$ cat src/rtl/ws2812_pkg.sv
// Shared types and timing defaults for the WS2812 refresh path.
// Counter width helper sizes every scheduler timer.
package ws2812_pkg;

  typedef enum logic [2:0] {
    IDLE,
    START,
    ARM,
    RUN,
    LATCH
  } state_t;

  localparam int NUM_LAYERS_DEF    = 8;
  localparam int FRAME_TICKS_DEF   = 1333333;
  localparam int LATCH_TICKS_DEF   = 24000;
  localparam int TIMEOUT_TICKS_DEF = 400000;
  localparam int ARM_TICKS_DEF     = 2;

  function automatic int cnt_w(
    input int a,
    input int b,
    input int c
  );
    int m;
    m = a;
    if (b > m) m = b;
    if (c > m) m = c;
    return $clog2(m);
  endfunction

endpackage

$ cat src/rtl/ws2812_tick_timer.sv
// Loadable down-counter that holds at zero.
// done is high whenever the count sits at zero.
module ws2812_tick_timer #(
  parameter int           W       = 8,
  parameter logic [W-1:0] RST_VAL = '0
) (
  input  logic         clk,
  input  logic         rst_n,
  input  logic         load,
  input  logic [W-1:0] load_val,
  input  logic         en,
  output logic         done
);

  logic [W-1:0] cnt;

  // Reload beats counting; the count never wraps below zero.
  always_ff @(posedge clk) begin
    if (!rst_n) begin
      cnt <= RST_VAL;
    end else if (load) begin
      cnt <= load_val;
    end else if (en && cnt != '0) begin
      cnt <= cnt - W'(1);
    end
  end

  assign done = (cnt == '0);

endmodule

$ cat src/rtl/ws2812_refresh_scheduler.sv
// Frame sequencer for the layer engines: start, run, latch gap.
// Holds the RAM write lock while engines read the frame.
module ws2812_refresh_scheduler
  import ws2812_pkg::*;
#(
  parameter int NUM_LAYERS    = NUM_LAYERS_DEF,
  parameter int FRAME_TICKS   = FRAME_TICKS_DEF,
  parameter int LATCH_TICKS   = LATCH_TICKS_DEF,
  parameter int TIMEOUT_TICKS = TIMEOUT_TICKS_DEF,
  parameter int ARM_TICKS     = ARM_TICKS_DEF
) (
  input  logic                  clk_in,
  input  logic                  rst_n_in,
  input  logic                  auto_en_in,
  input  logic                  frame_req_in,
  input  logic [NUM_LAYERS-1:0] layer_mask_in,
  input  logic [NUM_LAYERS-1:0] layer_busy_in,
  input  logic                  err_clr_in,
  output logic [NUM_LAYERS-1:0] read_en_out,
  output logic                  wr_lock_out,
  output logic                  busy_out,
  output logic                  frame_done_out,
  output logic                  timeout_err_out
);

  localparam int W = cnt_w(FRAME_TICKS, LATCH_TICKS,
                           TIMEOUT_TICKS);

  state_t                state;
  logic [NUM_LAYERS-1:0] active_mask;
  logic                  pending;
  logic                  tick;
  logic                  trig;
  logic                  req;
  logic                  run_idle;
  logic                  ph_load;
  logic [W-1:0]          ph_val;
  logic                  ph_done;

  // Remaining-count form: elapsed 0 at reset, tick at elapsed N-1.
  ws2812_tick_timer #(
    .W       (W),
    .RST_VAL (W'(FRAME_TICKS - 1))
  ) u_frame_timer (
    .clk      (clk_in),
    .rst_n    (rst_n_in),
    .load     (tick),
    .load_val (W'(FRAME_TICKS - 1)),
    .en       (1'b1),
    .done     (tick)
  );

  ws2812_tick_timer #(
    .W       (W),
    .RST_VAL ('0)
  ) u_phase_timer (
    .clk      (clk_in),
    .rst_n    (rst_n_in),
    .load     (ph_load),
    .load_val (ph_val),
    .en       (1'b1),
    .done     (ph_done)
  );

  assign trig     = frame_req_in | (auto_en_in & tick);
  assign req      = trig | pending;
  assign run_idle = ~|(layer_busy_in & active_mask);

  // Preload the phase counter with the next state's length minus one.
  always_comb begin
    ph_load = 1'b0;
    ph_val  = '0;
    unique case (state)
      START: begin
        ph_load = 1'b1;
        ph_val  = W'(ARM_TICKS - 1);
      end
      ARM: begin
        if (ph_done) begin
          ph_load = 1'b1;
          ph_val  = W'(TIMEOUT_TICKS - 1);
        end
      end
      RUN: begin
        if (ph_done || run_idle) begin
          ph_load = 1'b1;
          ph_val  = W'(LATCH_TICKS - 1);
        end
      end
      default: begin
        ph_load = 1'b0;
      end
    endcase
  end

  // Frame sequencer with registered outputs and one-deep pending.
  always_ff @(posedge clk_in) begin
    if (!rst_n_in) begin
      state           <= IDLE;
      pending         <= 1'b0;
      active_mask     <= '0;
      read_en_out     <= '0;
      wr_lock_out     <= 1'b0;
      busy_out        <= 1'b0;
      frame_done_out  <= 1'b0;
      timeout_err_out <= 1'b0;
    end else begin
      read_en_out    <= '0;
      frame_done_out <= 1'b0;
      if (err_clr_in) timeout_err_out <= 1'b0;
      if (state != IDLE && trig) pending <= 1'b1;
      unique case (state)
        IDLE: begin
          if (req) begin
            pending <= 1'b0;
            if (|layer_mask_in) begin
              active_mask <= layer_mask_in;
              read_en_out <= layer_mask_in;
              wr_lock_out <= 1'b1;
              busy_out    <= 1'b1;
              state       <= START;
            end
          end
        end
        START: begin
          state <= ARM;
        end
        ARM: begin
          if (ph_done) state <= RUN;
        end
        RUN: begin
          if (ph_done) begin
            timeout_err_out <= 1'b1;
            wr_lock_out     <= 1'b0;
            state           <= LATCH;
          end else if (run_idle) begin
            wr_lock_out <= 1'b0;
            state       <= LATCH;
          end
        end
        LATCH: begin
          if (ph_done) begin
            frame_done_out <= 1'b1;
            busy_out       <= 1'b0;
            state          <= IDLE;
          end
        end
        default: begin
          state <= IDLE;
        end
      endcase
    end
  end

endmodule

$ cat config.mk
export PLATFORM = asap7
export DESIGN_NAME = ws2812_refresh_scheduler
export DESIGN_NICKNAME = d
export VERILOG_FILES = /design/src/rtl/ws2812_pkg.sv /design/src/rtl/ws2812_tick_timer.sv /design/src/rtl/ws2812_refresh_scheduler.sv
export SDC_FILE = /design/constraint.sdc
export NUM_CORES = 1
export LEC_CHECK = 0
export ABC_CLOCK_PERIOD_IN_PS = 1285
export BUFFER_PORTS_ARGS = -buffer_cell BUFx3_ASAP7_75t_R
export CORE_AREA = 1 1 13.8 10.2
export CORNER = WC
export CTS_BUF_LIST = BUFx8_ASAP7_75t_R
export DETAILED_ROUTE_END_ITERATION = 10
export DIE_AREA = 0 0 14.8 11.2
export PLACE_DENSITY = 0.6
export SYNTH_ARGS = -nofsm -noshare
export SYNTH_HDL_FRONTEND = slang
export SYNTH_SLANG_ARGS = --single-unit
$ cat constraint.sdc
# times in ps, capacitances in fF
create_clock -name clk_in -period 1285 [get_ports clk_in]
set_input_delay 192.75 -clock clk_in [delete_from_list [all_inputs] [get_ports clk_in]]
set_output_delay 192.75 -clock clk_in [all_outputs]
set_load 1 [all_outputs]
$ cat asap7_excerpts/config.mk
# Some lines of asap7/config.mk
# A value set with ?= is a default, which the design's own settings replace.
export DONT_USE_CELLS          = *x1p*_ASAP7* *xp*_ASAP7*
export DONT_USE_CELLS          += SDF* ICG*
export IO_PLACER_H             ?= M4
export IO_PLACER_V             ?= M5
export PLACE_DENSITY ?= 0.60
export MIN_ROUTING_LAYER       ?= M2
export MIN_CLK_ROUTING_LAYER   ?= M4
export MAX_ROUTING_LAYER       ?= M7
$ cat asap7_excerpts/tech.lef
# Some lines of asap7/lef/asap7_tech_1x_201209.lef
LAYER M2
  TYPE ROUTING ;
  DIRECTION HORIZONTAL ;
  WIDTH 0.018 ;
  PITCH 0.045 0.036 ;
END M2
LAYER M3
  TYPE ROUTING ;
  DIRECTION VERTICAL ;
  PITCH 0.036 ;
  WIDTH 0.018 ;
END M3
LAYER M4
  TYPE ROUTING ;
  DIRECTION HORIZONTAL ;
  PITCH 0.048 ;
  WIDTH 0.024 ;
END M4
LAYER M5
  TYPE ROUTING ;
  DIRECTION VERTICAL ;
  PITCH 0.048 ;
  WIDTH 0.024 ;
END M5
LAYER M6
  TYPE ROUTING ;
  DIRECTION HORIZONTAL ;
  PITCH 0.064 ;
  WIDTH 0.032 ;
END M6
LAYER M7
  TYPE ROUTING ;
  DIRECTION VERTICAL ;
  PITCH 0.064 ;
  WIDTH 0.032 ;
  TYPE ROUTING ;
  DIRECTION VERTICAL ;
END M7
# Some lines of asap7/lef/asap7sc7p5t_28_R_1x_220121a.lef
SITE asap7sc7p5t
  CLASS CORE ;
  SIZE 0.054 BY 0.270 ;
END asap7sc7p5t
$ cat asap7_excerpts/setRC.tcl
# Some lines of asap7/setRC.tcl
# Resistance in kohm and capacitance in fF, per um of wire. Final timing uses extracted values instead.
set_layer_rc -layer M2 -resistance 4.62311E-02 -capacitance 1.84542E-01
set_layer_rc -layer M3 -resistance 3.63251E-02 -capacitance 1.53955E-01
set_layer_rc -layer M4 -resistance 2.03083E-02 -capacitance 1.89434E-01
set_layer_rc -layer M5 -resistance 1.93005E-02 -capacitance 1.71593E-01
set_layer_rc -layer M6 -resistance 1.18619E-02 -capacitance 1.76146E-01
set_layer_rc -layer M7 -resistance 1.25311E-02 -capacitance 1.47030E-01
set_wire_rc -signal -resistance 3.23151E-02 -capacitance 1.73323E-01
set_wire_rc -clock -resistance 5.13971E-02 -capacitance 1.44549E-01
$ cat asap7_excerpts/cells.lib
/* Parts of the Liberty data used for synthesis and timing (excerpt, values as in the source). It
   holds, for a selection of cell families, the type with the most instances after synthesis (run
   1). Some cells of the worst setup path after synthesis (run 1) are included. Some of that path's
   arcs have their delay table, with only the index points near the path's slews and loads. Of an
   arc's conditions, only those that set its delay on the path are kept. Further tables are
   examples, with their first few index points only. All files have the units and conditions of the
   first. Everything else is left out. */
/* asap7/lib/NLDM/asap7sc7p5t_AO_RVT_SS_nldm_211120.lib.gz */
library (asap7sc7p5t_AO_RVT_SS_nldm_211120) {
  delay_model : table_lookup;
  capacitive_load_unit (1,ff);
  leakage_power_unit : "1pW";
  time_unit : "1ps";
  voltage_unit : "1V";
  nom_temperature : 100;
  nom_voltage : 0.63;
  operating_conditions (PVT_0P63V_100C) {
    process : 1;
    temperature : 100;
    voltage : 0.63;
  }
  lu_table_template (delay_template_7x7_x1) {
    variable_1 : input_net_transition;
    variable_2 : total_output_net_capacitance;
  }
  cell (AOI21x1_ASAP7_75t_R) {
    area : 0.11664;
    pin (Y) {
      direction : output;
      function : "(!A1 * !B) + (!A2 * !B)";
      max_capacitance : 23.04;
      timing () {
        related_pin : "B";
        timing_sense : negative_unate;
        timing_type : combinational;
        when : "(A1 * !A2)";
        cell_fall (delay_template_7x7_x1) {
          index_1 ("10, 20, 40, 80");
          index_2 ("0.72, 1.44, 2.88");
          values ( \
            "10.7954, 13.5252, 18.9195", \
            "14.2213, 17.3243, 22.6154", \
            "19.1656, 23.3249, 30.1635", \
            "25.931, 31.9735, 41.4654" \
          );
        }
      }
    }
    pin (A1) {
      direction : input;
      capacitance : 1.02945;
    }
    pin (A2) {
      direction : input;
      capacitance : 0.885352;
    }
    pin (B) {
      direction : input;
      capacitance : 1.06635;
    }
  }
}
/* asap7/lib/NLDM/asap7sc7p5t_INVBUF_RVT_SS_nldm_220122.lib.gz */
library (asap7sc7p5t_INVBUF_RVT_SS_nldm_211120) {
  lu_table_template (delay_template_7x7_x1) {
    variable_1 : input_net_transition;
    variable_2 : total_output_net_capacitance;
  }
  cell (INVx1_ASAP7_75t_R) {
    area : 0.04374;
    leakage_power () {
      value : 707.158;
    }
    pin (Y) {
      direction : output;
      function : "!A";
      max_capacitance : 46.08;
      timing () {
        related_pin : "A";
        timing_sense : negative_unate;
        timing_type : combinational;
        cell_rise (delay_template_7x7_x1) {
          index_1 ("10, 20");
          index_2 ("0.72, 1.44");
          values ( \
            "11.7055, 16.4251", \
            "15.21, 20.0288" \
          );
        }
      }
    }
    pin (A) {
      direction : input;
      capacitance : 0.578766;
    }
  }
}
/* asap7/lib/NLDM/asap7sc7p5t_OA_RVT_SS_nldm_211120.lib.gz */
library (asap7sc7p5t_OA_RVT_SS_nldm_211120) {
  power_lut_template (power_template_7x7_x1) {
    variable_1 : input_transition_time;
    variable_2 : total_output_net_capacitance;
  }
  cell (OA21x2_ASAP7_75t_R) {
    area : 0.10206;
    leakage_power () {
      value : 2495.68;
    }
    pin (Y) {
      direction : output;
      function : "(A1 * B) + (A2 * B)";
      max_capacitance : 92.16;
      internal_power () {
        related_pin : "B";
        when : "(!A1 * A2)";
        rise_power (power_template_7x7_x1) {
          index_1 ("5, 10");
          index_2 ("1.44, 2.88");
          values ( \
            "0.137654, 0.143701", \
            "0.135728, 0.141562" \
          );
        }
      }
    }
    pin (A1) {
      direction : input;
      capacitance : 0.513005;
    }
    pin (A2) {
      direction : input;
      capacitance : 0.542924;
    }
    pin (B) {
      direction : input;
      capacitance : 0.531608;
    }
  }
}
/* asap7/lib/NLDM/asap7sc7p5t_SEQ_RVT_SS_nldm_220123.lib */
library (asap7sc7p5t_SEQ_RVT_SS_nldm_220123) {
  power_lut_template (passive_power_template_7x1) {
    variable_1 : input_transition_time;
  }
  cell (DFFHQNx1_ASAP7_75t_R) {
    area : 0.2916;
    leakage_power () {
      value : 3148.24;
    }
    pin (QN) {
      direction : output;
      function : "IQN";
      max_capacitance : 46.08;
    }
    pin (CLK) {
      direction : input;
      capacitance : 0.446638;
      internal_power () {
        when : "(!D * !QN)";
        fall_power (passive_power_template_7x1) {
          index_1 ("5, 10, 20");
          values ( \
            "0.451302, 0.449199, 0.445102" \
          );
        }
      }
    }
    pin (D) {
      direction : input;
      capacitance : 0.524726;
    }
    ff (IQN,IQNN) {
      clocked_on : "CLK";
      next_state : "!D";
    }
  }
}
/* asap7/lib/NLDM/asap7sc7p5t_SIMPLE_RVT_SS_nldm_211120.lib.gz */
library (asap7sc7p5t_SIMPLE_RVT_SS_nldm_211120) {
  lu_table_template (delay_template_7x7_x1) {
    variable_1 : input_net_transition;
    variable_2 : total_output_net_capacitance;
  }
  cell (AND2x2_ASAP7_75t_R) {
    area : 0.08748;
    leakage_power () {
      value : 2258.46;
    }
    pin (Y) {
      direction : output;
      function : "(A * B)";
      max_capacitance : 92.16;
    }
    pin (A) {
      direction : input;
      capacitance : 0.447496;
    }
    pin (B) {
      direction : input;
      capacitance : 0.490388;
    }
  }
  cell (AND4x1_ASAP7_75t_R) {
    area : 0.10206;
    pin (Y) {
      direction : output;
      function : "(A * B * C * D)";
      max_capacitance : 46.08;
      timing () {
        related_pin : "C";
        timing_sense : positive_unate;
        timing_type : combinational;
        cell_rise (delay_template_7x7_x1) {
          index_1 ("20, 40, 80");
          index_2 ("0.72, 1.44");
          values ( \
            "45.9436, 52.4657", \
            "49.8562, 56.3401", \
            "56.5809, 63.245" \
          );
        }
      }
    }
    pin (A) {
      direction : input;
      capacitance : 0.553061;
    }
    pin (B) {
      direction : input;
      capacitance : 0.510941;
    }
    pin (C) {
      direction : input;
      capacitance : 0.507309;
    }
    pin (D) {
      direction : input;
      capacitance : 0.526481;
    }
  }
  cell (NAND3x1_ASAP7_75t_R) {
    area : 0.16038;
    pin (Y) {
      direction : output;
      function : "(!A) + (!B) + (!C)";
      max_capacitance : 46.08;
      timing () {
        related_pin : "C";
        timing_sense : negative_unate;
        timing_type : combinational;
        cell_rise (delay_template_7x7_x1) {
          index_1 ("20, 40, 80");
          index_2 ("0.72, 1.44, 2.88");
          values ( \
            "25.7117, 30.7018, 40.155", \
            "33.1053, 38.0944, 47.6489", \
            "45.269, 51.6593, 62.7538" \
          );
        }
      }
    }
    pin (A) {
      direction : input;
      capacitance : 1.2053;
    }
    pin (B) {
      direction : input;
      capacitance : 1.17111;
    }
    pin (C) {
      direction : input;
      capacitance : 1.11928;
    }
  }
  cell (OR2x2_ASAP7_75t_R) {
    area : 0.08748;
    pin (Y) {
      direction : output;
      function : "(A) + (B)";
      max_capacitance : 92.16;
      timing () {
        related_pin : "B";
        timing_sense : positive_unate;
        timing_type : combinational;
        cell_fall (delay_template_7x7_x1) {
          index_1 ("10, 20, 40");
          index_2 ("1.44, 2.88");
          values ( \
            "35.9717, 41.1937", \
            "38.7949, 44.0292", \
            "45.0362, 50.2291" \
          );
        }
      }
    }
    pin (A) {
      direction : input;
      capacitance : 0.473034;
    }
    pin (B) {
      direction : input;
      capacitance : 0.486821;
    }
  }
  cell (OR4x1_ASAP7_75t_R) {
    area : 0.10206;
    pin (Y) {
      direction : output;
      function : "(A) + (B) + (C) + (D)";
      max_capacitance : 46.08;
      timing () {
        related_pin : "D";
        timing_sense : positive_unate;
        timing_type : combinational;
        cell_fall (delay_template_7x7_x1) {
          index_1 ("5, 10");
          index_2 ("0.72, 1.44");
          values ( \
            "56.8821, 63.1783", \
            "57.9101, 64.2198" \
          );
        }
      }
    }
    pin (A) {
      direction : input;
      capacitance : 0.553988;
    }
    pin (B) {
      direction : input;
      capacitance : 0.50988;
    }
    pin (C) {
      direction : input;
      capacitance : 0.505853;
    }
    pin (D) {
      direction : input;
      capacitance : 0.524946;
    }
  }
}
# [After elaboration in Yosys (flattened, before gate mapping)]
# Index checks and enable logic that the tools add are counted.
[totals] ff_bits=66 inputBits=21 out_inout_bits=12 word_cells=75
[op_classes] add_sub_neg=2 n_eq_ne=9 mux=28 bitwise_logic=5 reduce_logical=21
[ops] cell="case mux 19 bit (3 select lines)" n=1
[ops] cell="logical NOT 21 bit" n=2
[ops] cell="two-way mux 21 bit" n=2
[ops] cell="nonzero test 21 bit" n=2
[ops] cell="subtractor 21 x 1 -> 21 bit, second input constant" n=2
[ops] cell="two-way mux 19 bit" n=1
[ops] cell="two-way mux 3 bit" n=6
[ops] cell="OR reduction 8 bit" n=2
[ops] cell="two-way mux 15 bit" n=1
[ops] cell="case mux 3 bit (5 select lines)" n=1
[ops] cell="two-way mux 1 bit" n=13
[ops] cell="AND reduction 4 bit" n=3
[ops] cell="bitwise AND 8 bit" n=1
[ops] cell="!= test 2 bit, second input constant" n=4
[ops] cell="== test 3 x 2 -> 1 bit, second input constant" n=2
[ops] cell="nonzero test 2 bit" n=3
[ops] cell="AND reduction 5 bit" n=1
[ops] cell="case mux 1 bit (2 select lines)" n=2
[ops] cell="== test 3 x 1 -> 1 bit, second input constant" n=1
[ops] cell="== test 3 bit, second input constant" n=1
[ops] cell="logical NOT 3 bit" n=1
[ops] cell="!= test 3 bit, second input constant" n=1
[ops] cell="case mux 1 bit (3 select lines)" n=1
[ops] cell="AND reduction 3 bit" n=1
[ops] cell="other kinds (9)" n=10

# [Logic depth before layout (Yosys ltp)]
# Gate-level depths: netlist (run 1).
[depth] word_depth=7 depth_mapped=8 mapped_depth_nobuf=7

# [By module]
# From an unflattened synthesis (run 1), not the netlist that was laid out.
[unflattened] cells_unflattened=464 area_unflattened_um2=58.699
[modules_own_cells] mod="ws2812_tick_timer at u_phase_timer" instances=1 cells_per_inst=178 area_each_um2=21.957 seq_area_each_um2=6.124
[modules_own_cells] mod="ws2812_tick_timer at u_frame_timer" instances=1 cells_per_inst=171 area_each_um2=21.680 seq_area_each_um2=6.124
[modules_own_cells] mod="ws2812_refresh_scheduler" instances=1 cells_per_inst=115 area_each_um2=15.061 seq_area_each_um2=6.998

# [Least setup slack after synthesis (run 1)]
# No wires, ideal clock.
[synth_timing] path_type="in2reg" from="input port layer_mask_in[6]" to="register u_phase_timer.cnt[6]" setup_time_ps=30.0 arrival_ps=481.6 required_ps=1255.0 slack_ps=773.4 cell_stages=7 n_path_buf=0 path_cell_list="OR4x1 > OR5x1 > OR2x2 > INVx1 > AOI21x1 > NAND3x1 > AND4x1"
[synth_rtl] item="start, declared" line_no="ws2812_refresh_scheduler.sv:16" source="input logic [NUM_LAYERS-1:0] layer_mask_in,"
[synth_rtl] item="end signal, assigned" line_no="ws2812_tick_timer.sv:22" source="cnt <= load_val;"
[synth_rtl] item="end signal, assigned" line_no="ws2812_tick_timer.sv:24" source="cnt <= cnt - W'(1);"
[synth_rtl] item="end, declared" line_no="ws2812_tick_timer.sv:15" source="logic [W-1:0] cnt;"

# [Final worst setup path (run 1)]
[layout_timing] from="register u_frame_timer.cnt[2]" to="register active_mask[6]"
[layout_via] elab_chain_len=5
[layout_lines] item="start, declared" line_no="ws2812_tick_timer.sv:15"
[layout_lines] item="start signal, assigned" line_no="ws2812_tick_timer.sv:22"
[layout_lines] item="start signal, assigned" line_no="ws2812_tick_timer.sv:24"
[layout_lines] item="logical NOT 21 bit" line_no="ws2812_tick_timer.sv:28" source="assign done = (cnt == '0);"
[layout_lines] item="bitwise AND 1 bit" line_no="ws2812_refresh_scheduler.sv:65" source="assign trig = frame_req_in | (auto_en_in & tick);"
[layout_lines] item="OR 1 bit" line_no="ws2812_refresh_scheduler.sv:65"
[layout_lines] item="OR 1 bit" line_no="ws2812_refresh_scheduler.sv:66" source="assign req = trig | pending;"
[layout_lines] item="AND reduction 3 bit (no source line)"
[layout_lines] item="end signal, assigned" line_no="ws2812_refresh_scheduler.sv:117" source="active_mask <= layer_mask_in;"
[layout_lines] item="end, declared" line_no="ws2812_refresh_scheduler.sv:30" source="logic [NUM_LAYERS-1:0] active_mask;"
# No other way between the ends.
# A chain may end at the register's enable or synchronous reset.

# [The excerpt's cells in the synthesized netlist (run 1)]
[synth_cells_by_type] cell="DFFHQNx1" n=66 total_area_um2=19.246
[synth_cells_by_type] cell="INVx1" n=30 total_area_um2=1.312
[synth_cells_by_type] cell="AND2x2" n=24 total_area_um2=2.100
[synth_cells_by_type] cell="OA21x2" n=23 total_area_um2=2.347
[synth_cells_by_type] cell="AND4x1" n=13 total_area_um2=1.327
[synth_cells_by_type] cell="AOI21x1" n=12 total_area_um2=1.400
[synth_cells_by_type] cell="OR2x2" n=3 total_area_um2=0.262
[synth_cells_by_type] cell="OR4x1" n=2 total_area_um2=0.204
[synth_cells_by_type] cell="NAND3x1" n=1 total_area_um2=0.160
[synth_cells_by_type] cell="other types (27)" n=136 total_area_um2=16.140
[synth_cells_by_type] cell="all cells" n=310 total_area_um2=44.498

# [Worst setup path after synthesis (run 1), arc by arc]
# No wires, ideal clock.
[synth_path_start] path_type="in2reg" input_arrival_ps=192.8
[synth_arcs] cell="OR4x1" pins="D to Y" edge_in_out="fall to fall" in_slew_ps=0.0 load_fF=0.47 arc_delay_ps=53.7
[synth_arcs] cell="OR5x1" pins="E to Y" edge_in_out="fall to fall" in_slew_ps=19.7 load_fF=0.99 arc_delay_ps=76.3
[synth_arcs] cell="OR2x2" pins="B to Y" edge_in_out="fall to fall" in_slew_ps=29.2 load_fF=1.13 arc_delay_ps=40.5
[synth_arcs] cell="INVx1" pins="A to Y" edge_in_out="fall to rise" in_slew_ps=16.2 load_fF=1.07 arc_delay_ps=16.2
[synth_arcs] cell="AOI21x1" pins="B to Y" edge_in_out="rise to fall" in_slew_ps=20.5 load_fF=2.64 arc_delay_ps=21.9
[synth_arcs] cell="NAND3x1" pins="C to Y" edge_in_out="fall to rise" in_slew_ps=33.7 load_fF=1.01 arc_delay_ps=32.8
[synth_arcs] cell="AND4x1" pins="C to Y" edge_in_out="rise to rise" in_slew_ps=36.8 load_fF=0.52 arc_delay_ps=47.5
[synth_capture] arrival_ps=481.6 required_ps=1255.0 slack_ps=773.4

==> results of run 1 <==
[per-stage QoR]
| step | cells | hold slack (ps) | power, mW |
|---|---|---|---|
| 2_1_floorplan | 310 | 99.1 | 0.153 |
| 3_3_place_gp | 399 | 102 | 0.160 |
| 3_5_place_dp | 399 | 101 | 0.160 |
| 4_1_cts | 415 | 102 | 0.201 |
| 5_1_grt | 415 | 105 | 0.207 |
| 6_report | 415 | 102 | 0.199 |
[final cells by class]
cell class | instances | area, um^2 | area share (%)
clock inverter | 6 | 0.496 | 0.981
inverter | 30 | 1.31 | 2.60
multi-input combinational | 205 | 23.0 | 45.5
sequential | 66 | 19.2 | 38.1
tap | 66 | 1.92 | 3.81
clock buffer | 10 | 1.75 | 3.46
timing repair buffer | 32 | 2.80 | 5.54
[worst max-delay path, stage by stage (launching register included)]
cell and delay, ps:
DFFHQNx1 93, AND4x2 77, AND3x4 51, AND5x2 60, OR3x2 36, AND3x1 92, AND2x4 52, AO21x2 23
[sequential cells by signal, indices dropped and copies added (netlist names)]
signal             flops
u_frame_timer.cnt     21
u_phase_timer.cnt     21
active_mask            8
read_en_out            8
state                  3
busy_out               1
frame_done_out         1
pending                1
timeout_err_out        1
wr_lock_out            1
[power by group through the flow]
stage                     Sequential, mW  Clock [mW]  Combinational, mW
final                             0.0760      0.0410             0.0824
after detailed placement          0.0776           0             0.0823
after global routing              0.0769      0.0434             0.0866
after global placement            0.0776           0             0.0822
after CTS                         0.0760      0.0420             0.0826
after floorplan                   0.0751           0             0.0778
[layer usage]
layer | routed length, um | GRT usage [%] | share of wire [%] | up-vias
M5 | 14 | 1.38 | 2.1 | 0
M2 | 318 | 13.6 | 47 | 1380
M3 | 278 | 8.84 | 41 | 103
M1 | - | - | - | 1124
M6 | 0 | 0 | 0 | 0
M4 | 67 | 3.63 | 9.9 | 18
M7 | 0 | 0 | 0 | -
[cells in the mapped netlist (all sizes together)]
cell	instances	area [um^2]
OR4	2	0.204
NOR2	9	0.787
AND4	17	1.79
AND3	22	2.07
OAI22	3	0.437
OR3	5	0.452
OA22	1	0.146
AND2	34	3.56
OR5	1	0.117
AO22	4	0.525
DFFHQN	66	19.2
OA211	1	0.117
BUF	9	0.933
XNOR2	18	2.90
AND5	7	1.34
AOI21	12	1.40
XOR2	7	1.12
OAI21	1	0.117
INV	30	1.31
AO21	19	1.78
OA21	23	2.35
NAND3	1	0.160
OR2	3	0.262
NAND2	15	1.37
[logic make-up after synthesis]
family,Yosys count,share of synthesized area (%)
XOR/XNOR,25,9.04
flip-flops,66,43.3
AO/OA/AOI/OAI,64,15.4
buffers and inverters,39,5.05
AND/OR/NAND/NOR,116,27.2
[worst max-delay path by stage]
stage	start	to	slack [ps]
2_1_floorplan	layer_mask_in[6]	u_phase_timer.cnt[6]	773
3_3_place_gp	layer_mask_in[6]	active_mask[5]	719
3_5_place_dp	layer_mask_in[6]	active_mask[5]	719
4_1_cts	u_frame_timer.cnt[0]	active_mask[3]	776
5_1_grt	u_frame_timer.cnt[2]	active_mask[2]	758
6_report	u_frame_timer.cnt[2]	active_mask[6]	778
==> reports/results.ini, run 1 <==
[sta]
finalWorstSetupSlack_ps = 778
fmax_ghz = 1.97
fin_worst_skew_ps = 4.28
setup_viol = 0
layout_min_cycle_time_ps = 507
fin_crit_sh_pct = 39.5
slew_violations = 0
hold_violations = 0
tightestPinTransition_ps = 237
rsz0062_at_grt = no
tns_ps = 0
slew_headroom_pct = 25.9

[final_layout]
layout_commonest_cell = DFFHQNx1
final_cell_mix = 66 x DFFHQNx1, 32 x BUFx3, 30 x INVx1
post-route-cell-area_um2 = 50.5
area_growth_pct = 13.6
nNetsFinal = 365
fillCellCount = 556
layout-drive-gt1-share_pct = 44.1
n_antenna_cell = 0
finish.utilization_pct = 44.5

[die]
start_util_pct = 39.2
die_y_um = 11.2
core_um2 = 114
rows = 33
chipWidth_um = 14.8
die-area_um2 = 166
io_pins = 33

[clock_network]
clock_latency_ps = 75
cts_htree_levels = 3
cts_made_buffers = 9
cts_resized = 0
cts_setup_buffers = 0
ctsHoldBuffers = 0
cts_sinks = 66
clockBufferDepth = 2
cts.clk_slew.worst_paths_ps = 24
cts_tree = done
cts-root-buf = BUFx8

[drt]
detail_route.wirelength_um = 679
first_iter_violations = 39
drt_pass1_iterations = 3
viasPerCell = 6.33
antenna_left = 0
vias = 2625
drc = 0
routedWlPerCell_um = 1.64

[pwr]
p_comb_share_pct = 41.3
max-vdd-ir-drop_v = 0.000919
power.density_nw_per_um2 = 3950
clkPwrFrac_pct = 20.6
p_int_mw = 0.137
swShare_pct = 31.2
p_sw_mw = 0.0622
power_leakage_nw = 672
seq_power_share_pct = 38.1

[hold_path]
hold_path_depth = 2
min_to = active_mask[0]
hp-start = active_mask[0]
hold_class = reg2reg

[yosys]
synth-warning-count = 1
synthCells = 310
avgSynthCellArea_um2 = 0.144
synth_area_um2 = 44.5
ys_seq_area_share_pct = 43.3
synth_nets = 331
synth_cell_type_count = 36
ys_seq_elements = 66

[critical_path]
r2r-end = active_mask[6]
ff2ff_setup_slack_ps = 778
cp-start-kind = flip-flop
cp-end-kind = flip-flop
cp_max_fo = 8
reg2regPathDepth = 7
required_ps = 1341
regToRegStartpoint = u_frame_timer.cnt[2]
cp.arrival_ps = 563
worstSetupPathType = reg2reg

[global_route]
grtUsageTotal_pct = 5.54
overflow = 0
grt_first_pass_wirelength_mm = 1.15
grt_max_degree = 20
grt_pass1_vias = 2511

[place]
placed_cell_area_um2 = 48.3
pre_cts_slack_ps = 719
portBuffers = 32
hpwl_um = 504
place.gp.congestion = 0.526

[run_status]
outcome = complete, no violations

[job]
maxCapViolations = 0

Note: power is estimated with default switching activity, not from simulation.
==> inputs of run 2 (changes only) <==
ABC_CLOCK_PERIOD_IN_PS = 510   (was 1285)
clock period = 510 ps   (was 1285 ps; I/O delays follow)
==> reports/results.ini, run 2 (same netlist as run 1, synthesis figures left out) <==
[clock_network]
cts.clk_slew.worst_paths_ps = 23  ; about the same
cts-root-buf = BUFx8
cts_sinks = 66  ; unchanged
ctsHoldBuffers = 0  ; unchanged
cts_tree = done
cts_resized = 0  ; unchanged
clockBufferDepth = 2  ; unchanged
cts_made_buffers = 9  ; unchanged
cts_htree_levels = 3  ; unchanged
clock_latency_ps = 76  ; about the same
cts_setup_buffers = 0  ; unchanged

[global_route]
grt_max_degree = 20  ; unchanged
overflow = 0  ; unchanged
grtUsageTotal_pct = 5.52  ; -0.023 points
grt_first_pass_wirelength_mm = 1.14  ; -1.5%
grt_pass1_vias = 2523  ; +0.48%

[sta]
fmax_ghz = 2.08  ; +5.7%
slew_violations = 0  ; unchanged
slew_headroom_pct = 61.4  ; +36 points
fin_crit_sh_pct = 94.1  ; +55 points
tightestPinTransition_ps = 123  ; -114 ps
hold_violations = 0  ; unchanged
hold_ws_ps = 30.2  ; -72.0 ps
tns_ps = 0  ; unchanged
layout_min_cycle_time_ps = 480  ; -27.2 ps
finalWorstSetupSlack_ps = 30.1  ; -748 ps
rsz0062_at_grt = no
setup_viol = 0  ; unchanged
fin_worst_skew_ps = 4.66  ; +0.379 ps

[drt]
antenna_left = 0  ; unchanged
drc = 0  ; unchanged
first_iter_violations = 50  ; +28%
drt_pass1_iterations = 2  ; -1
vias = 2752  ; +4.8%
routedWlPerCell_um = 1.67  ; +2.2%
detail_route.wirelength_um = 714  ; +5.2%
viasPerCell = 6.44  ; +1.9%

[die]
rows = 33  ; unchanged
die_y_um = 11.2  ; unchanged
chipWidth_um = 14.8  ; unchanged
io_pins = 33  ; unchanged
start_util_pct = 39.2  ; unchanged
core_um2 = 114  ; unchanged
die-area_um2 = 166  ; unchanged

[critical_path]
cpMostUsedCell = AND4x2
r2r-end = u_frame_timer.cnt[17]
slowest_stage = DFFHQNx1
crit_end = u_frame_timer.cnt[17]
critPathLaunch = u_frame_timer.cnt[0]
required_ps = 568  ; -773 ps
cp-end-kind = flip-flop
reg2regPathDepth = 7  ; unchanged
cp-start-kind = flip-flop
cp_max_fo = 6  ; -2
slowest_delay_ps = 93  ; about the same
worstPathCellList = AND4x2, AND4x2, AND5x2, AND3x2, AND2x2, XNOR2x1, AND2x4
regToRegStartpoint = u_frame_timer.cnt[0]
ff2ff_setup_slack_ps = 30  ; -748 ps
cp.arrival_ps = 537  ; -25 ps
worstSetupPathType = reg2reg

[pwr]
max-vdd-ir-drop_v = 0.00226  ; +150%
power_leakage_nw = 688  ; +2.3%
power.density_nw_per_um2 = 9870  ; +150%

[hold_path]
hold_class = in2reg

[final_layout]
fillCellCount = 569  ; +2.3%
layout-drive-gt1-share_pct = 45.7  ; +1.6 points
n_antenna_cell = 0  ; unchanged
register_area_um2 = 19.2  ; unchanged
finish.utilization_pct = 45.2  ; +0.72 points
finalNonFillerCells = 427  ; +2.9%
final_cell_mix = 66 x DFFHQNx1, 33 x BUFx3, 31 x INVx1
area_growth_pct = 15.4
reg_top3 = u_frame_timer.cnt x21, u_phase_timer.cnt x21
multiInputGateArea_um2 = 23.0  ; unchanged
layout_commonest_cell = DFFHQNx1
nNetsFinal = 377  ; +3.3%

[place]
placed_cells = 411  ; +3.0%
portBuffers = 32  ; unchanged
hpwl_um = 527  ; +4.5%
pre_cts_slack_ps = 27.4  ; -691 ps
place.gp.congestion = 0.528  ; +0.51%

[job]
maxCapViolations = 0  ; unchanged

[run_status]
outcome = complete, no violations

run 2: cell types whose count changed in the layout (fill, tap and decap cells not counted), sizes merged:
cell	delta
BUF	+11
INV	+1
run 2: final cells by class:
| class | count | share of cell area, % |
|---|---|---|
| clock buffer | 9 | 3.07 |
| timing repair buffer | 44 | 7.27 |
| sequential | 66 | 37.5 |
| tap | 66 | 3.75 |
| inverter | 30 | 2.56 |
| multi-input combinational | 205 | 44.8 |
| clock inverter | 7 | 1.08 |
run 2: where the power goes:
part | leakage [nW] | switching [mW] | total, mW | internal [mW]
Sequential | 181 | 0.0169 | 0.185 | 0.168
Clock | 38.2 | 0.0479 | 0.0995 | 0.0516
Combinational | 469 | 0.0960 | 0.222 | 0.126
Total | 688 | 0.161 | 0.507 | 0.345
run 2: worst min path at each step:
stage	startpoint	endpoint	slack, ps	cells after the start
finish	layer_mask_in[5]	read_en_out[5]	30	2
global route	layer_mask_in[1]	read_en_out[1]	26	2
CTS	layer_mask_in[1]	read_en_out[1]	27	2
detailed placement	active_mask[0]	active_mask[0]	101	2
global placement	active_mask[0]	active_mask[0]	101	2
floorplan	layer_mask_in[0]	read_en_out[0]	86	1
run 2: routing by layer:
layer,vias to the layer above,routed length (um),global-route usage (%)
M7,-,0,0
M6,0,0,0
M5,0,15,1.59
M4,20,63,3.34
M3,113,282,8.50
M2,1471,353,14.0
M1,1148,-,-
run 2: stage by stage:
stage               power (mW)  cell area (um^2)
floorplan                0.384              44.5
detailed placement       0.410              49.2
global route             0.524              51.4
CTS                      0.509              51.4
finish                   0.507              51.4
global placement         0.410              49.2
run 2: worst max-delay path: cells and delay by family (launching register included):
kind	cells	cell delay, ps
DFF	1	93
xor gates and xnor gates	1	33
and+or+nand+nor	6	335
==> inputs of run 3 (changes only) <==
ABC_AREA = 1   (was not set)
CORE_AREA = 1 1 14.6 10.7   (was 1 1 13.8 10.2)
DIE_AREA = 0 0 15.6 11.7   (was 0 0 14.8 11.2)
==> reports/results.ini, run 3 <==
[die]
core_um2 = 128  ; +13%
die-area_um2 = 183  ; +10%
die_y_um = 11.7  ; +4.5%
io_pins = 33  ; unchanged
rows = 35  ; +6.1%
start_util_pct = 39.3  ; +0.13 points
chipWidth_um = 15.6  ; +5.4%

[clock_network]
clock_latency_ps = 76  ; about the same
cts_tree = done
clockBufferDepth = 2  ; unchanged
cts_htree_levels = 3  ; unchanged
cts_resized = 0  ; unchanged
cts.clk_slew.worst_paths_ps = 23  ; about the same
cts-root-buf = BUFx8
cts_made_buffers = 9  ; unchanged
cts_sinks = 66  ; unchanged

[global_route]
grt_max_degree = 17  ; -15%
overflow = 0  ; unchanged
grt_pass1_vias = 2999  ; +19%
grtUsageTotal_pct = 5.87  ; +0.35 points
grt_first_pass_wirelength_mm = 1.36  ; +20%

[final_layout]
area_growth_pct = 15.3  ; about the same
n_antenna_cell = 0  ; unchanged
layout_commonest_cell = DFFHQNx1
post-route-cell-area_um2 = 58.1  ; +13%
final_cell_mix = 66 x DFFHQNx1, 59 x INVx1, 56 x NOR2x1
nNetsFinal = 473  ; +25%
reg_top3 = u_frame_timer.cnt x21, u_phase_timer.cnt x21
layout-drive-gt1-share_pct = 25.2  ; -21 points

[sta]
tns_ps = 0  ; unchanged
setup_viol = 0  ; unchanged
fin_crit_sh_pct = 94.8  ; +0.70 points
hold_violations = 0  ; unchanged
fmax_ghz = 2.07  ; -0.74%
slew_headroom_pct = 49.8  ; -12 points
tightestPinTransition_ps = 161  ; +37.4 ps
rsz0062_at_grt = no
layout_min_cycle_time_ps = 483  ; +3.58 ps
fin_worst_skew_ps = 5.16  ; +0.503 ps
slew_violations = 0  ; unchanged

[drt]
wl_m3_um = 325  ; +15%
detail_route.wirelength_um = 803  ; +12%
wl_m4_um = 65  ; +3.2%
routedWlPerCell_um = 1.52  ; -8.9%
drt_pass1_iterations = 2  ; unchanged
viasPerCell = 6.07  ; -5.8%
m2_length_um = 381  ; +7.9%
first_iter_violations = 37  ; -26%
vias = 3201  ; +16%
antenna_left = 0  ; unchanged
drc = 0  ; unchanged

[critical_path]
slowest_delay_ps = 100  ; +7 ps
cp_num_buf_inv = 2  ; +2
reg2regPathDepth = 12  ; +5
crit_family = simple AND/OR/NAND/NOR gates
cp_num_cells = 12  ; +5
cp-end-kind = flip-flop
regToRegStartpoint = u_phase_timer.cnt[8]
worstPathCellList = NAND2x2, NOR2x1, NAND2x1, NOR2x2, NAND2x2, NOR2x2, INVx4, NAND2x2, NOR2x2, BUFx3, AOI21x1, NOR2x1
slowest_stage = DFFHQNx1
required_ps = 567  ; about the same
cp-start-kind = flip-flop
critPathLaunch = u_phase_timer.cnt[8]
cp_max_fo = 7  ; +1
worstSetupPathType = reg2reg
cp.arrival_ps = 540  ; +3 ps

[place]
portBuffers = 32  ; unchanged
hpwl_um = 638  ; +21%
place.gp.congestion = 0.525  ; -0.57%
placed_cell_area_um2 = 55.5  ; +13%

[pwr]
power.density_nw_per_um2 = 8460  ; -14%
power_leakage_nw = 699  ; +1.6%
max-vdd-ir-drop_v = 0.00275  ; +22%

[yosys]
synth-warning-count = 1  ; unchanged
ys_seq_area_share_pct = 38.2  ; -5.0 points
synth_nets = 419  ; +27%
synthCells = 398  ; +28%
yosys.area.top_type_share_pct = 38.2  ; -5.0 points
synthTopCellsByCount = 66 x DFFHQNx1, 58 x INVx1, 56 x NOR2x1
ys_seq_elements = 66  ; unchanged
avgSynthCellArea_um2 = 0.127  ; -12%
synth_most_common_cell = DFFHQNx1
synth_cell_type_count = 29  ; -19%
synthArstFlopShare_pct = 0  ; unchanged
synth.area.top_cells = DFFHQNx1 38%, NOR2x1 9.7%, NAND2x1 9.6%
synth_top_cell_by_area = DFFHQNx1
ys_dominant_reg_cell = DFFHQNx1
synth_area_um2 = 50.4  ; +13%

[hold_path]
hold_path_depth = 3  ; +1
hp-start = layer_mask_in[6]
hold_class = in2reg

[run_status]
outcome = complete, no violations

[job]
maxCapViolations = 0  ; unchanged

-- run 3: cell type report --
cell class                      count  area (um^2)
Fill cell                         664         70.0
Multi-Input combinational cell    265         27.8
Sequential cell                    66         19.2
Timing Repair Buffer               49         4.10
Inverter                           61         2.74
Tap cell                           70         2.04
Clock buffer                        9         1.57
Clock inverter                      7        0.554
-- run 3: what timing repair did --
item,CTS,global route
hold buffers,0,0
endpoints found under the setup margin,0,5
setup buffers,0,6
endpoints found under the hold margin,0,0
-- run 3: worst register-to-register path, stage delays in order (launching register included) --
cell and delay (ps):
DFFHQNx1 100, NAND2x2 43, NOR2x1 35, NAND2x1 43, NOR2x2 39, NAND2x2 28, NOR2x2 22, INVx4 24
NAND2x2 21, NOR2x2 35, BUFx3 43, AOI21x1 17, NOR2x1 17
-- run 3: metrics by stage --
stage | total power [mW] | worst slack [ps] | utilization [%] | std cells | hold WS, ps
finish | 0.491 | 26.5 | 45.4 | 527 | 34.8
global route | 0.512 | 3.65 | 45.4 | 527 | 32.5
CTS | 0.486 | 11.0 | 45.0 | 521 | 32.8
floorplan | 0.356 | 15.9 | - | 398 | 76.0
detailed placement | 0.388 | 12.4 | 43.3 | 505 | 84.6
global placement | 0.388 | 21.6 | 43.3 | 505 | 84.7
-- run 3: layer usage --
layer	global-route usage (%)	share of wire, %	vias up
M2	14.8	47	1664
M7	0	0	-
M1	-	-	1366
M6	0	0	0
M5	2.15	3.9	0
M3	9.62	40	135
M4	2.53	8.1	36
-- run 3: report_power, final --
| part | switching, mW | internal (mW) | total (mW) |
|---|---|---|---|
| Combinational | 0.129 | 0.0917 | 0.221 |
| Sequential | 0.0148 | 0.156 | 0.171 |
| Clock | 0.0478 | 0.0517 | 0.0995 |
| Total | 0.192 | 0.299 | 0.491 |
-- run 3: worst paths after layout --
kind / to / slack (ps)
worst min register to register: wr_lock_out / 83
worst max-delay path: u_phase_timer.cnt[10] / 27
worst min-delay path: active_mask[6] / 35
worst max register to register: u_phase_timer.cnt[10] / 27
-- run 3: cells by family (layout without fill, tap and decap cells) --
group | Yosys count | in the layout | synth area share, %
AND/OR/NAND/NOR | 179 | 179 | 34.2
AO/OA/AOI/OAI | 75 | 75 | 17.5
buffers and inverters | 67 | 126 | 6.51
flip-flops | 66 | 66 | 38.2
XOR/XNOR | 11 | 11 | 3.50
